[src/rtl/alarm_pwm_ctrl.sv]
// Three-level temperature alarm driver: per-period ADC classification with
// hysteresis and a consecutive-tick filter, latched ALARM, and a level-dependent PWM.
module alarm_pwm_ctrl #(
  parameter int DATA_W   = 8,
  parameter int PERIOD   = 233001,
  parameter int IDLE_ON  = 20,
  parameter int ALARM_ON = 230000,
  parameter int WARN_TH  = 50,
  parameter int ALARM_TH = 60,
  parameter int HYST     = 2,
  parameter int FILT_PER = 4
) (
  input  logic              clk,
  input  logic              reset,
  input  logic [DATA_W-1:0] adc,
  input  logic              ack,
  output logic              pwm,
  output logic [1:0]        level,
  output logic              tick
);

  localparam int CNT_W  = (PERIOD > 1) ? $clog2(PERIOD) : 1;
  localparam int FCNT_W = (FILT_PER > 1) ? $clog2(FILT_PER) : 1;

  localparam logic [CNT_W-1:0]  CNT_LAST  = CNT_W'(PERIOD - 1);
  localparam logic [FCNT_W-1:0] FCNT_LAST = FCNT_W'(FILT_PER - 1);
  localparam logic [DATA_W-1:0] A_HI      = DATA_W'(ALARM_TH);
  localparam logic [DATA_W-1:0] A_LO      = DATA_W'(ALARM_TH - HYST);
  localparam logic [DATA_W-1:0] W_HI      = DATA_W'(WARN_TH);
  localparam logic [DATA_W-1:0] W_LO      = DATA_W'(WARN_TH - HYST);
  localparam logic [31:0]       IDLE_ON_U  = 32'(IDLE_ON);
  localparam logic [31:0]       ALARM_ON_U = 32'(ALARM_ON);

  localparam logic [1:0] L_IDLE  = 2'd0;
  localparam logic [1:0] L_WARN  = 2'd1;
  localparam logic [1:0] L_ALARM = 2'd2;

  logic [CNT_W-1:0]  cnt_q, cnt_d;
  logic [1:0]        level_q, level_d;
  logic [FCNT_W-1:0] fcnt_q, fcnt_d;
  logic              ack_flag_q, ack_flag_d;
  logic              phase_q, phase_d;

  logic              is_tick;
  logic              ack_eff;
  logic [1:0]        cand;
  logic [31:0]       cnt_ext;

  assign is_tick = (cnt_q == CNT_LAST);
  assign cnt_ext = 32'(cnt_q);

  always_ff @(posedge clk or posedge reset) begin
    if (reset) begin
      cnt_q      <= '0;
      level_q    <= L_IDLE;
      fcnt_q     <= '0;
      ack_flag_q <= 1'b0;
      phase_q    <= 1'b0;
    end else begin
      cnt_q      <= cnt_d;
      level_q    <= level_d;
      fcnt_q     <= fcnt_d;
      ack_flag_q <= ack_flag_d;
      phase_q    <= phase_d;
    end
  end

  always_comb begin
    cnt_d   = is_tick ? '0 : cnt_q + 1'b1;
    // An ack arriving on the tick cycle itself must release the latch for that tick.
    ack_eff = ack_flag_q | (ack & (level_q == L_ALARM));

    if (adc >= A_HI)                              cand = L_ALARM;
    else if ((level_q == L_ALARM) && (adc >= A_LO)) cand = L_ALARM;
    else if (adc >= W_HI)                         cand = L_WARN;
    else if ((level_q != L_IDLE) && (adc >= W_LO))  cand = L_WARN;
    else                                          cand = L_IDLE;

    level_d    = level_q;
    fcnt_d     = fcnt_q;
    phase_d    = phase_q;
    ack_flag_d = ack_eff;

    if (is_tick) begin
      if (cand == level_q) begin
        fcnt_d = '0;
      end else if (cand == L_ALARM) begin
        level_d = L_ALARM;
        fcnt_d  = '0;
      end else if ((level_q == L_ALARM) && !ack_eff) begin
        fcnt_d = '0;
      end else if (fcnt_q == FCNT_LAST) begin
        level_d = cand;
        fcnt_d  = '0;
      end else begin
        fcnt_d = fcnt_q + FCNT_W'(1);
      end
      // A level change restarts the WARN alternation on a long period.
      phase_d = (level_d != level_q) ? 1'b0 : ~phase_q;
    end

    if (level_d != L_ALARM) ack_flag_d = 1'b0;
  end

  always_comb begin
    tick  = is_tick;
    level = level_q;
    case (level_q)
      L_ALARM: pwm = (cnt_ext < ALARM_ON_U);
      L_WARN:  pwm = phase_q ? (cnt_ext < IDLE_ON_U) : (cnt_ext < ALARM_ON_U);
      default: pwm = (cnt_ext < IDLE_ON_U);
    endcase
  end

endmodule

[config.mk]
export PLATFORM = ihp-sg13g2
export DESIGN_NAME = alarm_pwm_ctrl
export DESIGN_NICKNAME = d
export VERILOG_FILES = /design/src/rtl/alarm_pwm_ctrl.sv
export SDC_FILE = /design/constraint.sdc
export NUM_CORES = 1
export LEC_CHECK = 0
export ABC_AREA = 1
export BUFFER_PORTS_ARGS = -buffer_cell sg13g2_buf_4
export CAP_MARGIN = 20
export CORE_UTILIZATION = 58
export DETAILED_ROUTE_END_ITERATION = 7
export PLACE_DENSITY = 0.89
export RECOVER_POWER = 25
export SYNTH_ARGS = -nofsm -noshare
export SYNTH_HDL_FRONTEND = slang
export SYNTH_SLANG_ARGS = --single-unit
[constraint.sdc]
create_clock -name clk -period 1.4 [get_ports clk]
set_input_delay 0.14 -clock clk [delete_from_list [all_inputs] [get_ports clk]]
set_output_delay 0.14 -clock clk [all_outputs]
set_load 0.01 [all_outputs]
==> impl_metrics.csv, run 1 <==
group,metric,value,unit
run_status,outcome,"completed",
global_route,grt_usage,0.0688,
clock_network,cts_tree,"built",
setup_path,r2r_slack,0.07,ns
detailed_routing,viasPerCell,6.12,
setup_path,crit_path_end_kind,"output pin",
timing,post-route-min-period,1.34,ns
finish,drive_gt1_frac,0.163,
setup_path,required,1.26,ns
detailed_routing,routedWlPerCell,21.6,microns
setup_path,r2r-start,"cnt_q[10]$_DFF_PP0_",
timing,fanout_violations,0,
finish,final_common_cell,"nor2_1",
place,place_ws,-0.00213,ns
clock_network,cts_hold_buf,0,
yosys,syn_area_per_cell,14.2,sq um
finish,layout_common_cells,"nor2_1, inv_1, nand2_1, dfrbpq_1, buf_1",
setup_path,crit_type,"reg -> out",
yosys,ys_seq_area_frac,0.486,
global_route,grt-ovfl-total,0,
global_route,grt_pass1_wl,7350,microns
yosys,synth_warnings,1,
global_route,antenna_found_initial,0,
clock_network,cts_buffers,5,
yosys,netlist_instances,170,
detailed_routing,drc_errors,0,
detailed_routing,wl_metal3,1760,microns
setup_path,worst-path-max-fanout,4,
die,rows,16,
die,taps,0,
finish,finalNetCount,222,
setup_path,crit_slowest_cell,"dfrbpq_1",
clock_network,clk_pin_slew,0.06,ns
place,routabilityCongestion,0.530,
die,start_util,0.626,
timing,fmax,746,MHz
detailed_routing,via_count,1280,
setup_path,startpoint_type,"flop",
power,p_leak,81.1,nW
finish,multi_input_area,1100,sq um
clock_network,cts_sinks,24,
die,core-area,3860,sq um
detailed_routing,metal4_wirelength,378,microns
detailed_routing,drt-total-wl,4510,microns
finish,finish.utilization,0.734,
detailed_routing,dr.pass1.iters,4,
yosys,synth_cell_types,23,
yosys,yosys-top-cells-area,"dfrbpq_1, nor2_1, nand2_1",
die,ioPinCount,15,
timing,slew_headroom,0.894,
global_route,grt_pass1_vias,1256,
worst_hold_path,min_from,"ack",
setup_path,path_cells,"nand2_1 -> nor2_1 -> nand4_1 -> buf_2 -> nor2b_2 -> buf_1 -> buf_4",
setup_path,critical_path.max_stage_delay,0.23,ns
finish,diodes,0,
clock_network,cts.path.max_buffers,2,
timing,holdWs,0.253,ns
finish,ff_latch_area,1180,sq um
timing,setup_viol_count_final,0,
setup_path,crit_arrival,1.20,ns
detailed_routing,drt-metal2-wl,2380,microns
yosys,synth_seq_cells,24,
die,die_width,99.6,microns
yosys,synth_top_cell_by_area,"dfrbpq_1",
finish,nFillCells,173,
power,peakVddDrop,2.26,mV
global_route,use_metal4,0.00657,
die,die_area,9910,sq um
yosys,synth_top_cell_area_share,0.486,
timing,fin_skew,0.00616,ns
timing,fin_ws,0.0597,ns
clock_network,root_buffer,"buf_2",
yosys,syn_area,2420,sq um
die,dieHeight,99.6,microns
worst_hold_path,hold_end,"ack_flag_q$_DFF_PP0_",
setup_path,reg2regPathDepth,9,
yosys,postSynthNetCount,181,
place,place.port_buffers,13,
power,power.total,1.14,mW
timing,finalHoldViolCount,0,
clock_network,h-tree-depth,2,
worst_hold_path,hold_class,"in -> reg",
run,maxCapViolCount,0,
detailed_routing,antenna_left,0,
clock_network,clk_latency,0.19,ns
global_route,grt-busiest-layer,"Metal2",
place,hpwlAfterDp,3460,microns
global_route,use_metal2,0.181,
timing,period_share,0.957,
worst_hold_path,whs_path_depth,4,
timing,slew_viol_final,0,
setup_path,reg2reg_to,"ack_flag_q$_DFF_PP0_",
power,p_per_area,402,nW/um^2
detailed_routing,drt_iter0_markers,86,
finish,area.growth.synth_to_final,17.2,%
global_route,grt.metal3_usage,0.0988,
global_route,grt_max_degree,9,
timing,worstMarginPinSlew,0.267,ns
report_power, final:
group | switching [mW] | internal (mW)
Clock | 0.128 | 0.0715
Sequential | 0.00166 | 0.899
Combinational | 0.0198 | 0.0192
Total | 0.149 | 0.990
area by class of cell:
| type | count | area share |
|---|---|---|
| Clock buffer | 5 | 0.0160 |
| Inverter | 28 | 0.0557 |
| Multi-Input combinational cell | 117 | 0.388 |
| Sequential cell | 24 | 0.415 |
| Timing Repair Buffer | 35 | 0.125 |
synth_stat cells:
cell type / count
nand2_1: 25
nor3_2: 3
a21oi_1: 10
dfrbpq_1: 24
o21ai_1: 4
nand2_2: 1
nand3b_1: 1
xnor2_1: 6
and2_1: 2
nor4_2: 1
xor2_1: 2
nor4_1: 2
nor2b_1: 3
nor3_1: 9
nor2_2: 2
nor2_1: 27
inv_2: 2
nand3_1: 7
buf_1: 1
nand4_1: 9
nand2b_1: 2
and3_1: 1
inv_1: 26
per-stage QoR:
step | instance area (sq um) | setup TNS [ns] | std cells
after floorplan | 2420 | 0 | 170
after global placement | 2690 | 0 | 195
after detailed placement | 2690 | -0.00213 | 195
after CTS | 2760 | 0 | 202
after global routing | 2830 | -0.229 | 209
final | 2830 | 0 | 209
how the worst max path moves through the flow:
stage,from,endpoint,cells after the start
6_report,cnt_q[10]$_DFF_PP0_,tick,7
5_1_grt,level[0]$_DFF_PP0_,ack_flag_q$_DFF_PP0_,10
4_1_cts,cnt_q[16]$_DFF_PP0_,tick,7
3_5_place_dp,cnt_q[16]$_DFF_PP0_,ack_flag_q$_DFF_PP0_,8
3_3_place_gp,cnt_q[15]$_DFF_PP0_,cnt_q[16]$_DFF_PP0_,9
2_1_floorplan,cnt_q[0]$_DFF_PP0_,cnt_q[17]$_DFF_PP0_,8
timing repair:
action / 4_1_cts / 5_1_grt
endpoints found under the setup margin: 8 / 9
setup buffers: 2 / 7
gates resized for setup: 1 / 5
pin swaps: 0 / 1
state kept, by name, indices dropped and copies added, names as in the netlist:
signal	cells
ack_flag_q	1
phase_q	1
fcnt_q	2
cnt_q	18
level	2
kinds of logic after synthesis:
group | Yosys count | share of synthesized area
AOI/OAI and AO/OA | 14 | 0.0526
xor gates and xnor gates | 8 | 0.0480
buffers and inverters | 29 | 0.0676
DFF | 24 | 0.486
and+or+nand+nor | 95 | 0.345
per-layer routing:
layer	share of wire	vias up
Metal1	-	648
Metal2	0.53	558
Metal3	0.39	74
Metal4	0.084	0
Metal5	0	-
critical path, delay by kind of cell (launching register included):
kind,cells,cell delay [ns]
flops,1,0.23
buf+inv,3,0.33
simple gates,4,0.45
(Power assumes the default switching activity.)
==> run 2, diff against run 1 <==
clock period = 1.3 ns   (was 1.4 ns; I/O delays follow)
==> run 2 against run 1 <==
Global-route usage about the same; clock skew shrank 0.0028 ns; routed wire length grew 9.9%; non-clock buffer count rose by 15; combinational power grew 5.9%; final cell count increased by 7.2%; sequential power is 7.9% higher; die area is the same; design area grew 7.6%; setup slack got worse by 0.054 ns; flip-flop and latch count did not move.
==> impl_metrics.csv, run 2 (synthesis gave the netlist of run 1 again) <==
group,metric,value,unit
run,maxCapViolCount,0,
setup_path,critical_path.max_stage_delay,0.22,ns
detailed_routing,via_count,1379,
power,power.total,1.24,mW
global_route,grt_pass1_vias,1263,
place,hpwlAfterDp,3480,microns
clock_network,clk_latency,0.20,ns
worst_hold_path,whs_path_depth,4,
timing,setup_viol_count_final,0,
die,core-area,3860,sq um
setup_path,crit_buf_inv,3,
clock_network,clk_pin_slew,0.07,ns
die,die_area,9910,sq um
timing,slew_viol_final,0,
clock_network,cts_hold_buf,0,
die,ioPinCount,15,
finish,drive_gt1_frac,0.286,
setup_path,crit_arrival,1.38,ns
finish,layout_common_cells,"buf_1, nand2_1, nor2_1",
run_status,outcome,"completed",
power,peakVddDrop,8.40,mV
global_route,grt_pass1_wl,7330,microns
detailed_routing,dr.pass1.iters,4,
die,start_util,0.626,
setup_path,r2r-start,"cnt_q[15]$_DFF_PP0_",
finish,postLayoutCellArea,3050,sq um
finish,final_common_cell,"buf_1",
setup_path,worst-path-max-fanout,3,
timing,worstMarginPinSlew,0.219,ns
clock_network,cts.path.max_buffers,2,
timing,fin_skew,0.00334,ns
die,taps,0,
setup_path,startpoint_type,"flop",
detailed_routing,drt-metal2-wl,2530,microns
die,rows,16,
setup_path,crit_path_end_kind,"flop",
setup_path,reg2reg_to,"phase_q$_DFFE_PP0P_",
global_route,grt_max_degree,9,
timing,fmax,773,MHz
finish,diodes,0,
clock_network,cts_tree,"built",
place,place_ws,-0.0478,ns
worst_hold_path,hold_end,"ack_flag_q$_DFF_PP0_",
setup_path,crit_slowest_cell,"dfrbpq_2",
timing,holdWs,0.184,ns
timing,slew_headroom,0.913,
place,placed_cell_area,2740,sq um
finish,regMostFlops,"cnt_q",
finish,area.growth.synth_to_final,26.1,%
finish,largest_register_ffs,18,
place,place.port_buffers,13,
setup_path,crit_family,"simple AND/OR/NAND/NOR gates",
timing,fanout_violations,0,
detailed_routing,metal4_wirelength,574,microns
die,die_width,99.6,microns
clock_network,h-tree-depth,2,
setup_path,path_cells,"nand2_2 -> inv_2 -> nand2_2 -> buf_1 -> nor2_1 -> inv_1 -> nor3_2 -> nand3b_1 -> nor2_2 -> nand3_1 -> nand2_1",
clock_network,cts_buffers,5,
timing,period_share,0.995,
detailed_routing,routedWlPerCell,22.1,microns
timing,finalHoldViolCount,0,
detailed_routing,antenna_left,0,
detailed_routing,drt-total-wl,4960,microns
finish,finalNetCount,237,
timing,post-route-min-period,1.29,ns
die,dieHeight,99.6,microns
finish,nFillCells,150,
global_route,grt_usage,0.0685,
worst_hold_path,min_from,"ack",
detailed_routing,wl_metal3,1860,microns
setup_path,crit_type,"reg -> reg",
detailed_routing,top_layer,"Metal4",
clock_network,root_buffer,"buf_2",
setup_path,r2r_slack,0.006,ns
power,p_per_area,408,nW/um^2
global_route,grt-ovfl-total,0,
setup_path,critPathMostFrequentCell,"nand2_2",
detailed_routing,viasPerCell,6.16,
power,p_leak,73.1,nW
timing,fin_ws,0.00602,ns
global_route,antenna_found_initial,0,
setup_path,required,1.39,ns
detailed_routing,drc_errors,0,
place,routabilityCongestion,0.516,
setup_path,reg2regPathDepth,11,
detailed_routing,drt_iter0_markers,112,
worst_hold_path,hold_class,"in -> reg",
timing,rsz0062_at_grt,"yes",
clock_network,cts_sinks,24,
## run 2: how the worst max path moves through the flow
| stage | slack [ns] | startpoint | to | depth (start not counted) |
|---|---|---|---|---|
| after floorplan | 0.03 | cnt_q[0]$_DFF_PP0_ | cnt_q[17]$_DFF_PP0_ | 8 |
| after global placement | 0.05 | cnt_q[5]$_DFF_PP0_ | cnt_q[17]$_DFF_PP0_ | 8 |
| after detailed placement | -0.05 | cnt_q[11]$_DFF_PP0_ | phase_q$_DFFE_PP0P_ | 8 |
| after CTS | 0.00007 | level[0]$_DFF_PP0_ | ack_flag_q$_DFF_PP0_ | 10 |
| after global routing | -0.12 | cnt_q[16]$_DFF_PP0_ | phase_q$_DFFE_PP0P_ | 11 |
| final | 0.006 | cnt_q[15]$_DFF_PP0_ | phase_q$_DFFE_PP0P_ | 11 |
## run 2: cell type report
cell class	count	area, sq um	area share
inverter	28	174	0.0572
sequential	24	1200	0.393
timing repair buffer	50	484	0.159
multi-input combinational	117	1140	0.376
clock buffer	5	45.4	0.0149
## run 2: timing repair
action                                  in CTS  in global routing
cloned                                       0                  0
endpoints found under the setup margin       5                 13
pin swaps                                    0                 12
setup buffers                                1                 17
resized for setup                            4                 33
## run 2: report_power, final
part           switching (mW)  internal [mW]
clock network           0.151         0.0772
registers             0.00166          0.971
logic                  0.0214         0.0198
total                   0.174           1.07
## run 2: layer usage
metal   up-vias  GRT usage
Metal5        -          0
Metal4        0     0.0106
Metal3       83     0.0923
Metal2      611      0.184
Metal1      685          -
## run 2: worst register-to-register path, stage delays in order (launching register included)
cell and delay, ns:
dfrbpq_2 0.22, nand2_2 0.07, inv_2 0.05, nand2_2 0.08
buf_1 0.10, nor2_1 0.08, inv_1 0.06, nor3_2 0.14
nand3b_1 0.13, nor2_2 0.07, nand3_1 0.11, nand2_1 0.07
## run 2: per-stage QoR
step,utilization,setup TNS (ns),cells
floorplan,-,0,170
global placement,0.710,0,201
detailed placement,0.710,-0.0796,201
CTS,0.728,0,207
global route,0.789,-0.640,224
finish,0.789,0,224
==> run 3, diff against run 2 <==
SETUP_SLACK_MARGIN = 0.1   (was default)
SLEW_MARGIN = 10   (was default)
==> run 3 against run 2 <==
The run now ends with setup timing unresolved; setup slack got worse by 0.062 ns; highest routed layer unchanged; critical path type unchanged; sequential share of layout area is 2.7 points lower; non-clock buffer count rose by 12; sequential power is essentially flat.
==> impl_metrics.csv, run 3 (synthesis gave the netlist of run 1 again) <==
group,metric,value,unit
run_status,outcome,"complete, but fails checks",
run_status,violations,"setup timing",
power,peakVddDrop,6.32,mV
die,die_width,99.6,microns
finish,area.growth.synth_to_final,36.0,%
detailed_routing,drt-metal2-wl,3210,microns
place,place.port_buffers,13,
die,ioPinCount,15,
setup_path,crit_path_end_kind,"flop",
global_route,grt-ovfl-total,0,
detailed_routing,wl_metal3,2220,microns
power,p_per_area,393,nW/um^2
timing,period_share,1.04,
finish,diodes,0,
global_route,grt_usage,0.0740,
clock_network,cts_buffers,5,
detailed_routing,routedWlPerCell,26.1,microns
finish,largest_register_ffs,18,
global_route,grt_pass1_wl,7760,microns
finish,finalNetCount,249,
detailed_routing,antenna_left,0,
power,p_leak,65.0,nW
place,hpwlAfterDp,3390,microns
clock_network,cts_hold_buf,0,
die,core-area,3860,sq um
die,die_area,9910,sq um
place,routabilityCongestion,0.452,
finish,layout_common_cells,"buf_1, nand2_1, nor2_1",
finish,drive_gt1_frac,0.360,
detailed_routing,metal4_wirelength,808,microns
die,start_util,0.626,
setup_path,startpoint_type,"flop",
setup_path,crit_arrival,1.48,ns
detailed_routing,drc_errors,0,
detailed_routing,drt_iter0_markers,273,
global_route,grt_pass1_vias,1238,
finish,final_common_cell,"buf_1",
global_route,grt_max_degree,9,
global_route,antenna_found_initial,0,
timing,rsz0062_at_grt,"yes",
clock_network,clk_pin_slew,0.09,ns
timing,fanout_violations,0,
setup_path,r2r_slack,-0.06,ns
die,taps,0,
die,dieHeight,99.6,microns
clock_network,clk_latency,0.22,ns
run,maxCapViolCount,0,
timing,fin_ws,-0.0563,ns
finish,final_cells,239,
setup_path,crit_type,"reg -> reg",
timing,post-route-min-period,1.36,ns
detailed_routing,via_count,1549,
clock_network,h-tree-depth,2,
timing,slew_viol_final,0,
clock_network,cts_sinks,24,
power,power.total,1.29,mW
setup_path,required,1.42,ns
die,rows,16,
timing,finalHoldViolCount,0,
timing,fmax,737,MHz
clock_network,cts_tree,"built",
finish,regMostFlops,"cnt_q",
timing,setup_viol_count_final,5,
detailed_routing,dr.pass1.iters,4,
detailed_routing,drt-total-wl,6240,microns
setup_path,worst-path-max-fanout,4,
timing,slew_headroom,0.905,
clock_network,cts.path.max_buffers,2,
place,dp.cells,203,
worst_hold_path,hold_class,"in -> reg",
detailed_routing,viasPerCell,6.48,
clock_network,root_buffer,"buf_2",
timing,fin_skew,0.0229,ns
timing,worstMarginPinSlew,0.238,ns
-- run 3: worst max-delay path, stage by stage (launching register included) --
cell,delay (ns)
dfrbpq_2,0.24
nand4_1,0.17
nor3_2,0.14
nor2b_2,0.19
buf_2,0.12
buf_8,0.08
nand4_1,0.14
o21ai_1,0.11
nor2_1,0.07
-- run 3: metal layers --
metal | global-route usage | share of wire | vias to the layer above
Metal1 | - | - | 705
Metal2 | 0.212 | 0.52 | 726
Metal3 | 0.0908 | 0.36 | 118
Metal4 | 0.0101 | 0.13 | 0
Metal5 | 0 | 0 | -
-- run 3: cell type report --
class,instances,area [sq um]
fill,126,575
timing repair buffer,62,648
sequential,24,1200
multi-input combinational,117,1180
inverter,28,183
clock buffer,8,67.1
-- run 3: what timing repair did --
action | in CTS | in global routing
pin swaps | 3 | 24
hold endpoints to repair | 0 | 0
setup buffers | 5 | 23
endpoints found under the setup margin | 11 | 19
resized for setup | 11 | 53
-- run 3: stage by stage --
step | setup TNS [ns] | area (sq um) | hold slack, ns | utilization | setup slack, ns
after floorplan | 0 | 2420 | 0.247 | - | 0.0414
after global placement | 0 | 2750 | 0.255 | 0.713 | 0.0763
after detailed placement | 0 | 2750 | 0.264 | 0.713 | 0.0159
after CTS | 0 | 2910 | 0.197 | 0.753 | 0.0628
after global routing | -1.15 | 3290 | 0.153 | 0.851 | -0.153
final | -0.225 | 3290 | 0.159 | 0.851 | -0.0563
-- run 3: worst paths after layout --
check | cells past startpoint | endpoint | startpoint
min in group asynchronous | 2 | cnt_q[14]$_DFF_PP0_ | reset
hold reg to reg | 1 | cnt_q[0]$_DFF_PP0_ | cnt_q[0]$_DFF_PP0_
hold / removal | 4 | ack_flag_q$_DFF_PP0_ | ack
max in group asynchronous | 3 | cnt_q[4]$_DFF_PP0_ | reset
setup reg to reg | 8 | ack_flag_q$_DFF_PP0_ | cnt_q[3]$_DFF_PP0_
setup / recovery | 8 | ack_flag_q$_DFF_PP0_ | cnt_q[3]$_DFF_PP0_
-- run 3: power by group --
group	switching [mW]	internal, mW
sequential	0.00202	0.969
combinational	0.0247	0.0205
clock	0.172	0.103
total	0.199	1.09
